<file path="src/rtl/serial_subtractor.sv">
// Bit-serial subtractor: diff = a - b - borrow_in, one bit per clock, LSB first.
// Define SERIAL_SUB_OVF_EN to add the signed-overflow output ovf.
module serial_subtractor #(
  parameter int WIDTH = 4
) (
  input  logic             clk,
  input  logic             rst,
  input  logic             start,
  input  logic [WIDTH-1:0] a,
  input  logic [WIDTH-1:0] b,
  input  logic             borrow_in,
  output logic [WIDTH-1:0] diff,
  output logic             borrow_out,
  output logic             busy,
  output logic             done
`ifdef SERIAL_SUB_OVF_EN
  ,
  output logic             ovf
`endif
);

  localparam int CW = (WIDTH > 2) ? $clog2(WIDTH) : 1;
  localparam logic [CW-1:0] LAST = CW'(WIDTH - 1);

  typedef enum logic [1:0] {IDLE, SHIFT, DONE} state_t;

  state_t           state_q, state_d;
  logic [WIDTH-1:0] sa_q, sa_d;
  logic [WIDTH-1:0] sb_q, sb_d;
  logic [WIDTH-1:0] res_q, res_d;
  logic [WIDTH-1:0] diff_q, diff_d;
  logic [CW-1:0]    cnt_q, cnt_d;
  logic             br_q, br_d;
  logic             borrow_out_q, borrow_out_d;
  logic             bit_d;
`ifdef SERIAL_SUB_OVF_EN
  logic             a_msb_q, a_msb_d;
  logic             b_msb_q, b_msb_d;
  logic             ovf_q, ovf_d;
`endif

  always_comb begin
    state_d      = state_q;
    sa_d         = sa_q;
    sb_d         = sb_q;
    res_d        = res_q;
    diff_d       = diff_q;
    cnt_d        = cnt_q;
    br_d         = br_q;
    borrow_out_d = borrow_out_q;
    bit_d        = 1'b0;
`ifdef SERIAL_SUB_OVF_EN
    a_msb_d      = a_msb_q;
    b_msb_d      = b_msb_q;
    ovf_d        = ovf_q;
`endif
    unique case (state_q)
      IDLE, DONE: begin
        if (start) begin
          sa_d    = a;
          sb_d    = b;
          br_d    = borrow_in;
          cnt_d   = '0;
          state_d = SHIFT;
`ifdef SERIAL_SUB_OVF_EN
          a_msb_d = a[WIDTH-1];
          b_msb_d = b[WIDTH-1];
`endif
        end else begin
          state_d = IDLE;
        end
      end
      SHIFT: begin
        bit_d = sa_q[0] ^ sb_q[0] ^ br_q;
        br_d  = (~sa_q[0] & sb_q[0]) | (~(sa_q[0] ^ sb_q[0]) & br_q);
        sa_d  = sa_q >> 1;
        sb_d  = sb_q >> 1;
        res_d = {bit_d, res_q[WIDTH-1:1]};
        cnt_d = cnt_q + CW'(1);
        // Last bit lands in the MSB on this edge, so publish res_d, not res_q.
        if (cnt_q == LAST) begin
          diff_d       = res_d;
          borrow_out_d = br_d;
          state_d      = DONE;
`ifdef SERIAL_SUB_OVF_EN
          ovf_d        = (a_msb_q != b_msb_q) && (bit_d != a_msb_q);
`endif
        end
      end
      default: state_d = IDLE;
    endcase
  end

  always_ff @(posedge clk or posedge rst) begin
    if (rst) begin
      state_q      <= IDLE;
      sa_q         <= '0;
      sb_q         <= '0;
      res_q        <= '0;
      diff_q       <= '0;
      cnt_q        <= '0;
      br_q         <= 1'b0;
      borrow_out_q <= 1'b0;
`ifdef SERIAL_SUB_OVF_EN
      a_msb_q      <= 1'b0;
      b_msb_q      <= 1'b0;
      ovf_q        <= 1'b0;
`endif
    end else begin
      state_q      <= state_d;
      sa_q         <= sa_d;
      sb_q         <= sb_d;
      res_q        <= res_d;
      diff_q       <= diff_d;
      cnt_q        <= cnt_d;
      br_q         <= br_d;
      borrow_out_q <= borrow_out_d;
`ifdef SERIAL_SUB_OVF_EN
      a_msb_q      <= a_msb_d;
      b_msb_q      <= b_msb_d;
      ovf_q        <= ovf_d;
`endif
    end
  end

  assign diff       = diff_q;
  assign borrow_out = borrow_out_q;
  assign busy       = (state_q == SHIFT);
  assign done       = (state_q == DONE);
`ifdef SERIAL_SUB_OVF_EN
  assign ovf        = ovf_q;
`endif

endmodule
</file>
<file path="config.mk">
export PLATFORM = ihp-sg13g2
export DESIGN_NAME = serial_subtractor
export DESIGN_NICKNAME = d
export VERILOG_FILES = /design/src/rtl/serial_subtractor.sv
export SDC_FILE = /design/constraint.sdc
export NUM_CORES = 1
export LEC_CHECK = 0
export CAP_MARGIN = 20
export CORE_UTILIZATION = 40
export CTS_CLUSTER_DIAMETER = 50
export DETAILED_ROUTE_END_ITERATION = 7
export DONT_BUFFER_PORTS = 1
export PLACE_DENSITY = 0.61
export SLEW_MARGIN = 20
export SYNTH_ARGS = -nofsm -noshare
export SYNTH_HDL_FRONTEND = slang
export SYNTH_SLANG_ARGS = --single-unit
</file>
<file path="constraint.sdc">
create_clock -name clk -period 1 [get_ports clk]
set_clock_uncertainty 0.05 [all_clocks]
set_input_delay 0.05 -clock clk [delete_from_list [all_inputs] [get_ports clk]]
set_output_delay 0.05 -clock clk [all_outputs]
set_load 0.005 [all_outputs]
</file>
Yosys cells after proc, flatten, opt, wreduce, memory -nomap -nowiden
Cells that the tools add are included.
- word-level logic and storage cells: 37
- register bits after elaboration: 22
- input bits: 12
- output and inout port bits: 7
- bitwise logic cells: 7
- add/sub/neg operators: 1
- reductions and logical operators: 5
- mux-type cells: 11
- eq/ne operators: 5
- operators by type and width (cell ; number):
    one-hot mux 4 bit (2 select lines) ; 2
    two-way mux 4 bit ; 2
    one-hot mux 2 bit (2 select lines) ; 2
    == test 2 bit (second input constant) ; 2
    two-way mux 2 bit ; 2
    AND reduction 2 bit ; 2
    adder 2 x 1 -> 2 bit (second input constant) ; 1
    bitwise AND 1 bit ; 2
    == test 2 x 1 -> 1 bit (second input constant) ; 1
    zero test 2 bit ; 1
    two-way mux 1 bit ; 2
    inequality test 2 x 1 -> 1 bit (second input constant) ; 1
    inequality test 2 bit (second input constant) ; 1
    NOT 1 bit ; 2
    one-hot mux 1 bit (2 select lines) ; 1
    nonzero test 2 bit ; 1
    OR reduction 2 bit ; 1
    XOR 1 bit ; 2
    OR 1 bit ; 1

Longest topological paths before layout
Gate-level depths: netlist (run 1).
- word-level depth: 5
- depth in mapped cells: 5
- gate-level depth less buffers: 4

Least setup slack after synthesis (run 1)
Ideal clock, no wire load.
- path type: register to register
- from: register state_q[1]
- to: register diff_q[3], in the netlist diff[3]
- path buffers: 1
- required time: 0.828 ns
- cell stages (with the launch flop): 5
- setup time: 0.122 ns
- slack: 0.126 ns
- data arrival time: 0.702 ns
- clock period less this slack: 0.874 ns
- path through: dfrbpq_1 -> nand2b_2 -> buf_8 -> nor2_2 -> mux2_1
- word-level cells in the longest chain between the ends: 2
- ends and longest elaborated chain (element ; line ; source):
    start, declared ; 27 ; state_t state_q, state_d;
    start signal, assigned ; 110 ; state_q <= state_d;
    == test 2 x 1 -> 1 bit ; 57 ; unique case (state_q)
    AND reduction 2 bit (no line) ; n/a ;
    end signal, assigned ; 114 ; diff_q <= diff_d;
    end, declared ; 31 ; logic [WIDTH-1:0] diff_q, diff_d;
Every way passes these cells.
A chain may end at the register's enable or synchronous reset.

Worst setup path in the final report (run 1)
- from: register state_q[0]
- to: output busy
- word-level cells in the longest chain between the ends: 1
- ends and longest elaborated chain (element ; line ; source):
    == test 2 x 1 -> 1 bit ; 128 ; assign busy = (state_q == SHIFT);
    end, declared ; 14 ; output logic busy,
Every way passes these cells.

==> impl_metrics.ini, run 1 <==
[global_routing]
grt_overflow_total = 0
grt_util_metal3 = 0.06667
antenna_found_initial = 0
use_metal2 = 0.09463
grt_pass1_vias = 702
grt-busiest-layer = Metal2
metal4_usage = 0
grt_use_total = 0.03942
grt_pass1_wl_mm = 4.305
grt_max_degree = 9

[drt]
vias_per_cell = 5.866
drt_iter0_drc = 26
firstDrtPassIters = 4
vias = 657
ant_nets = 0
drc = 0
routed_wl_mm = 2.571
routedWlPerCell_um = 22.96

[timing]
tns_ns = 0
fin_crit_ns = 0.8882
slew_violations = 0
finalWorstSetupSlack_ns = 0.1118
hold_viol_final = 0
setup_viol = 0
drv_fanout = 0
rsz0062_at_grt = false
fmax_mhz = 1126
fin_crit_sh = 0.8882
holdWs_ns = 0.01489
worst_pin_slew_ns = 0.1787
slew_headroom = 0.9288

[clocking]
cts_resized = 0
cts_buffer_depth = 2
cts_tree = done
clk_latency_ns = 0.19
root_buffer = buf_2
cts.sinks = 21
htree_levels = 2
cts_buffers = 5
clkTransAtPathRegs_ns = 0.06

[worst_setup_path]
worstReg2RegEnd = diff[3]$_DFFE_PP0P_
critPathArrivalTime_ns = 0.79
worst_path_largest_cell_delay_ns = 0.23
crit_chain = nand2b_2, inv_1, buf_1
worst_ep_required_time_ns = 0.90
worst-r2r-cell-count = 3
reg2reg_setup_slack_ns = 0.12
cp_max_fo = 5
end_kind = output pin
critPathLaunchType = register
critPathSlowestCell = dfrbpq_1
r2r_start = state_q[0]$_DFFE_PP0P_
worstSetupPathType = register to output pin

[layout]
final_area_um2 = 1954
nFillCells = 244
fin_nets = 123
final_common_cell = nor2_1
num_antenna_cells = 0
utilization = 0.4658
syn_to_final_growth_pct = 12.54
final_cells = 112
final_cell_mix = nor2_1 (23), dfrbpq_1 (21), mux2_1 (9), dlygate4sd3_1 (9), buf_2 (7)
drive_above_1_share = 0.09821

[synthesis]
ys_seq_area_frac = 0.5925
yosys.cell_types.count = 19
syn-num-nets = 103
syn_inst = 91
ys_warn_count = 1
synth_top_cell_by_area = dfrbpq_1
synthFlopType = dfrbpq_1
postSynthAreaPerCell_um2 = 19.08
ys_ff_latch = 21
synthTopCellsByArea = dfrbpq_1 (59%), nor2_1 (9.6%), mux2_1 (9.4%)
syn_area_um2 = 1736
synth_top_cell_area_share = 0.5925

[place]
dpl_cell_area_um2 = 1745
dp.cells = 95
port_buffers = 0
routabilityCongestion = 0.4813
place_hpwl_mm = 1.969
place_ws_ns = 0.1427

[power]
p_total_mw = 2.971
power.static_leakage_nw = 150.5
power_density_nw_per_um2 = 1520
peakVddDrop_mv = 8.141

[die]
tap_cells = 0
coreArea_um2 = 4195
die_area_um2 = 10180
initial_utilization = 0.4139
rows = 17
pin_count = 19
die_w_um = 100.9
die_h_um = 100.9

[worst_hold_path]
hp-start = borrow_in
hold_path_depth = 3
hold_end = br_q$_DFFE_PP0P_
hp-class = primary input to register

[run_status]
status = completed

[run]
cap_violations = 0
-- worst max-delay path: cells and delay by family (launching register included) --
family / cells / cell delay [ns]
flip-flops: 1 / 0.23
AND/OR/NAND/NOR: 1 / 0.11
buffers and inverters: 2 / 0.25
-- Yosys cell counts (2+ instances only) --
cell type,count
nor2_1,23
dfrbpq_1,21
mux2_1,9
nor2b_1,6
nor3_1,6
a21oi_1,4
inv_1,3
nand2_1,3
a22oi_1,2
nand2b_2,2
nand3_1,2
o21ai_1,2
xnor2_1,2
-- report_power, final --
group	internal [mW]	switching (mW)
sequential	1.70	0.168
combinational	0.435	0.381
clock	0.109	0.180
-- how the worst max path moves through the flow --
| stage | start | end | slack [ns] | depth (start not counted) |
|---|---|---|---|---|
| after CTS | state_q[0]$_DFFE_PP0P_ | busy | 0.09 | 3 |
| after floorplan | state_q[1]$_DFFE_PP0P_ | diff[3]$_DFFE_PP0P_ | 0.13 | 4 |
| after global placement | state_q[1]$_DFFE_PP0P_ | diff[2]$_DFFE_PP0P_ | 0.18 | 3 |
| after global routing | state_q[0]$_DFFE_PP0P_ | busy | 0.01 | 3 |
| final | state_q[0]$_DFFE_PP0P_ | busy | 0.11 | 3 |
| after detailed placement | state_q[0]$_DFFE_PP0P_ | diff[3]$_DFFE_PP0P_ | 0.14 | 3 |
-- layout make-up --
| class | instances | area, µm² | share of cell area |
|---|---|---|---|
| flip-flops and latches | 21 | 1029 | 0.5265 |
| multi-input cells | 65 | 653.2 | 0.3343 |
| repair buffers | 15 | 194.1 | 0.09935 |
| clock buffers | 5 | 45.36 | 0.02321 |
| clock inverters | 3 | 16.33 | 0.008357 |
| inverters | 3 | 16.33 | 0.008357 |
-- cell families (layout without fill, tap and decap cells) --
kind of cell           count (synthesis)  in the layout  share of synthesized area
XOR/XNOR                               2              2                    0.01672
AO/OA/AOI/OAI                          8              8                    0.04385
multiplexers                           9              9                    0.09405
buffers and inverters                  5             26                    0.03135
flip-flops                            21             21                     0.5925
AND/OR/NAND/NOR                       46             46                     0.2215
-- flip-flops by register name, summed over array words and instances (netlist names) --
| signal | cells |
|---|---|
| borrow_out | 1 |
| br_q | 1 |
| cnt_q | 2 |
| diff | 4 |
| res_q | 3 |
| sa_q | 4 |
| sb_q | 4 |
| state_q | 2 |
-- per-layer routing --
layer   wire length [µm]  part of all wire
Metal2              1318              0.51
Metal3              1231              0.48
Metal4                21            0.0082
Metal5                 0                 0
-- timing repair --
| action | in CTS | in global routing |
|---|---|---|
| endpoints found under the hold margin | 10 | 0 |
| setup buffers | 0 | 0 |
| hold buffers | 9 | 0 |
No activity file was read; power rests on OpenSTA's default activity.
==> inputs of run 2 (changes only) <==
==> constraint.sdc (replaced) <==
create_clock -name clk -period 0.9 [get_ports clk]
set_clock_uncertainty 0.05 [all_clocks]
set_input_delay 0.045 -clock clk [delete_from_list [all_inputs] [get_ports clk]]
set_output_delay 0.045 -clock clk [all_outputs]
set_load 0.005 [all_outputs]
==> run 2 against run 1 <==
  * Largest power group unchanged
  * Global-route usage grew 0.23 points
  * Non-clock buffer count grew 4
  * Sequential share of layout area shrank 1.3 points
  * Final cell count grew 3.6%
  * Count of clock-buffer cells in the layout is the same
  * Sequential power grew 12%
  * Sequential cell count is the same
  * Critical path type is now register to register
  * Design area grew 2.8%
==> impl_metrics.ini, run 2 (same netlist as run 1, synthesis figures left out) <==
[run_status]
status = completed

[timing]
tns_ns = 0
fin_crit_sh = 0.9541
drv_fanout = 0
fmax_mhz = 1165
worst_pin_slew_ns = 0.2093
fin_crit_ns = 0.8587
slew_headroom = 0.9165
setup_viol = 0
slew_violations = 0
hold_viol_final = 0
rsz0062_at_grt = true

[worst_hold_path]
hp-class = primary input to register
hp-start = start
hold_end = state_q[0]$_DFFE_PP0P_
hold_path_depth = 3

[worst_setup_path]
worst-r2r-cell-count = 3
r2r_start = state_q[1]$_DFFE_PP0P_
path_buf_inv = 0
crit_start = state_q[1]$_DFFE_PP0P_
reg2reg_setup_slack_ns = 0.04
worstSetupPathType = register to register
worst_path_largest_cell_delay_ns = 0.19
end_kind = register
worstReg2RegEnd = diff[3]$_DFFE_PP0P_
critPathArrivalTime_ns = 0.89
worst_ep_required_time_ns = 0.93
cp_max_fo = 6
crit_chain = nand2b_2, nor2_2, mux2_1
crit_family = simple AND/OR/NAND/NOR gates
critPathSlowestCell = dfrbpq_1
critPathLaunchType = register

[layout]
syn_to_final_growth_pct = 15.67
final_cells = 116
drive_above_1_share = 0.1293
final_common_cell = nor2_1
fin_nets = 127
utilization = 0.4788
nFillCells = 244
num_antenna_cells = 0
final_cell_mix = nor2_1 (23), dfrbpq_1 (20), dlygate4sd3_1 (11)

[drt]
vias_per_cell = 5.784
routedWlPerCell_um = 23.51
ant_nets = 0
drt_iter0_drc = 19
firstDrtPassIters = 2
drc = 0
routed_wl_mm = 2.727
vias = 671

[die]
tap_cells = 0
coreArea_um2 = 4195
pin_count = 19
die_w_um = 100.9
die_h_um = 100.9
initial_utilization = 0.4139
die_area_um2 = 10180
rows = 17

[global_routing]
grt_pass1_wl_mm = 4.492
antenna_found_initial = 0
grt_overflow_total = 0
grt_pass1_vias = 722
grt_max_degree = 9
grt_use_total = 0.04174

[clocking]
clkTransAtPathRegs_ns = 0.07
postCtsSetupBuffers = 0
cts_tree = done
cts_buffers = 5
cts_buffer_depth = 2
clk_latency_ns = 0.20
htree_levels = 2
cts.sinks = 21
root_buffer = buf_2

[power]
peakVddDrop_mv = 4.586
power.static_leakage_nw = 148.2
power_density_nw_per_um2 = 1672

[place]
routabilityCongestion = 0.4744
place_hpwl_mm = 2.101
dp.cells = 97
port_buffers = 0

[run]
cap_violations = 0
-- run 2: worst min-delay path: cells and delay by family --
kind                   cells  cell delay, ns
buffers and inverters      1            0.11
AND/OR/NAND/NOR            2            0.08
-- run 2: where the power goes --
part           internal [mW]  switching (mW)
Clock                  0.121           0.203
Sequential              1.89           0.197
Combinational          0.509           0.438
Total                   2.52           0.837
-- run 2: worst max path at each step --
stage	to	depth (start not counted)	slack (ns)
after global routing	diff[1]$_DFFE_PP0P_	3	-0.02
after floorplan	diff[3]$_DFFE_PP0P_	4	0.03
after CTS	busy	3	0.01
final	diff[3]$_DFFE_PP0P_	3	0.04
after global placement	diff[2]$_DFFE_PP0P_	3	0.08
after detailed placement	diff[3]$_DFFE_PP0P_	3	0.04
-- run 2: layout make-up --
class | instances | area (µm²) | share of cell area
timing repair buffer | 19 | 244.9 | 0.1220
multi-input combinational | 65 | 653.2 | 0.3252
clock inverter | 3 | 16.33 | 0.008130
clock buffer | 5 | 45.36 | 0.02258
inverter | 3 | 18.14 | 0.009033
sequential | 21 | 1031 | 0.5131
-- run 2: repair_timing --
action,CTS,global route
setup endpoints to repair,0,7
hold endpoints to repair,9,1
hold buffers,9,2
resized for setup,0,3
-- run 2: per-stage QoR --
step | setup WS, ns | total power, mW | hold slack, ns | instance area (µm²)
floorplan | 0.02558 | 2.846 | 0.1189 | 1736
global placement | 0.07503 | 2.994 | 0.1265 | 1762
detailed placement | 0.04212 | 3.034 | 0.1256 | 1762
CTS | 0.009590 | 3.370 | 0.001243 | 1970
global route | -0.02320 | 3.576 | 0.01005 | 2009
finish | 0.04127 | 3.358 | 0.01814 | 2009
-- run 2: layer usage --
layer | up-vias | wire, µm | GRT usage
Metal1 | 367 | - | -
Metal2 | 298 | 1492 | 0.1065
Metal3 | 6 | 1193 | 0.06458
Metal4 | 0 | 42 | 0.001902
Metal5 | - | 0 | 0
==> inputs of run 3 (changes only) <==
--- a/config.mk
+++ b/config.mk
@@ -6,11 +6,12 @@
 export NUM_CORES = 1
 export LEC_CHECK = 0
 export CAP_MARGIN = 20
-export CORE_UTILIZATION = 40
+export CORE_AREA = 18 18 81 84
 export CTS_CLUSTER_DIAMETER = 50
 export DETAILED_ROUTE_END_ITERATION = 7
+export DIE_AREA = 0 0 99 102
 export DONT_BUFFER_PORTS = 1
-export PLACE_DENSITY = 0.61
+export PLACE_DENSITY = 0.66
 export SLEW_MARGIN = 20
 export SYNTH_ARGS = -nofsm -noshare
 export SYNTH_HDL_FRONTEND = slang
==> run 3 against run 2 <==
  * Largest power group unchanged
  * Maximum frequency shrank 4.8%
  * Register-to-register slack lost 0.04 ns
  * Wire length grew 3.0%
  * The run now ends with negative setup slack unresolved
  * Critical path depth grew 2
  * Total power grew 3.4%
==> impl_metrics.ini, run 3 (same netlist as run 1, synthesis figures left out) <==
[run_status]
status = finished, violations left
violations = negative setup slack

[drt]
routed_wl_mm = 2.809
wl_metal2_mm = 1.437
firstDrtPassIters = 4
vias = 673
metal3_length_mm = 1.344
routedWlPerCell_um = 23.41
drt_iter0_drc = 33
ant_nets = 0
dr_wl_metal4_um = 28
vias_per_cell = 5.608
drc = 0

[global_routing]
grt_overflow_total = 0
grt_pass1_vias = 728
antenna_found_initial = 0
grt_pass1_wl_mm = 4.485
grt_use_total = 0.04182
grt_max_degree = 9

[timing]
setup_viol = 3
tns_ns = -0.003139
drv_fanout = 0
rsz0062_at_grt = true
fin_crit_ns = 0.9017
slew_headroom = 0.9151
fmax_mhz = 1109
finalWorstSetupSlack_ns = -0.001698
holdWs_ns = 0.01998
slew_violations = 0
fin_crit_sh = 1.002
worst_pin_slew_ns = 0.2129
hold_viol_final = 0

[die]
tap_cells = 0
initial_utilization = 0.4330
pin_count = 19
die_area_um2 = 10100
die_h_um = 102
die_w_um = 99
rows = 17
coreArea_um2 = 4010

[power]
peakVddDrop_mv = 16.64
power.static_leakage_nw = 133.9
power_density_nw_per_um2 = 1658

[worst_setup_path]
crit_family = flip-flops
cp_max_fo = 6
critPathArrivalTime_ns = 0.92
worst_path_largest_cell_delay_ns = 0.20
worst_ep_required_time_ns = 0.92
reg2reg_setup_slack_ns = -0.002
critPathLaunchType = register
end_kind = register
path_buf_inv = 2
critPathSlowestCell = dfrbpq_1
worstSetupPathType = register to register
crit_chain = nand2b_2, buf_1, nor2_2, buf_8, mux2_1

[clocking]
cts_tree = done
htree_levels = 2
clk_latency_ns = 0.20
cts_buffer_depth = 2
root_buffer = buf_2
cts_buffers = 5
cts.sinks = 21
clkTransAtPathRegs_ns = 0.07

[worst_hold_path]
hp-class = primary input to register

[layout]
drive_above_1_share = 0.1583
syn_to_final_growth_pct = 20.59
final_cell_mix = nor2_1 (22), dfrbpq_1 (21), dlygate4sd3_1 (10)
final_common_cell = nor2_1
fin_nets = 131
num_antenna_cells = 0
final_cells = 120

[place]
dp.cells = 97
place_ws_ns = -0.006639
port_buffers = 0
routabilityCongestion = 0.4650
place_hpwl_mm = 1.998

[run]
cap_violations = 0
run 3: cell count changes in the layout (fill, tap and decap cells not counted), sizes merged:
cell / delta
buf: +5
dlygate4sd3: -1
run 3: worst reg2reg max path: stages (launching register included):
cell and delay [ns]:
dfrbpq_1 0.20, nand2b_2 0.14, buf_1 0.09, nor2_2 0.06, buf_8 0.09, mux2_1 0.15
run 3: final cells by class:
| cell class | count | area [µm²] |
|---|---|---|
| multi-input cells | 65 | 667.7 |
| inverters | 3 | 18.14 |
| clock inverters | 3 | 16.33 |
| repair buffers | 23 | 317.5 |
| flip-flops and latches | 21 | 1029 |
| fillers | 220 | 1916 |
| clock buffers | 5 | 45.36 |
run 3: worst paths after layout:
kind,from,endpoint,cells past startpoint
setup / recovery,state_q[1]$_DFFE_PP0P_,diff[0]$_DFFE_PP0P_,5
hold / removal,start,br_q$_DFFE_PP0P_,3
setup reg to reg,state_q[1]$_DFFE_PP0P_,diff[0]$_DFFE_PP0P_,5
hold reg to reg,sb_q[2]$_DFFE_PP0P_,sb_q[2]$_DFFE_PP0P_,2
max in group asynchronous,rst,res_q[2]$_DFFE_PP0P_,2
min in group asynchronous,rst,diff[3]$_DFFE_PP0P_,1
run 3: routing by layer:
metal / GRT usage / part of all wire / up-vias
Metal1: - / - / 373
Metal2: 0.09356 / 0.51 / 295
Metal3: 0.07507 / 0.48 / 5
Metal4: 0 / 0.010 / 0
Metal5: 0 / 0 / -
run 3: per-stage QoR:
stage | util | cell area [µm²] | power, mW
after floorplan | - | 1736 | 2.846
after global placement | 0.4462 | 1789 | 2.996
after detailed placement | 0.4462 | 1789 | 3.024
after CTS | 0.4878 | 1956 | 3.376
after global routing | 0.5222 | 2094 | 3.699
final | 0.5222 | 2094 | 3.471
run 3: where the power goes:
part	switching, mW	internal (mW)
clock network	0.194	0.121
logic	0.479	0.595
registers	0.195	1.89
run 3: timing repair:
action                                  CTS  global route
hold endpoints to repair                 10             5
gates cloned                              0             0
hold buffers                              6             4
setup buffers                             0             5
endpoints found under the setup margin    6            14
resized for setup                         2             5
pin swaps                                 0             1
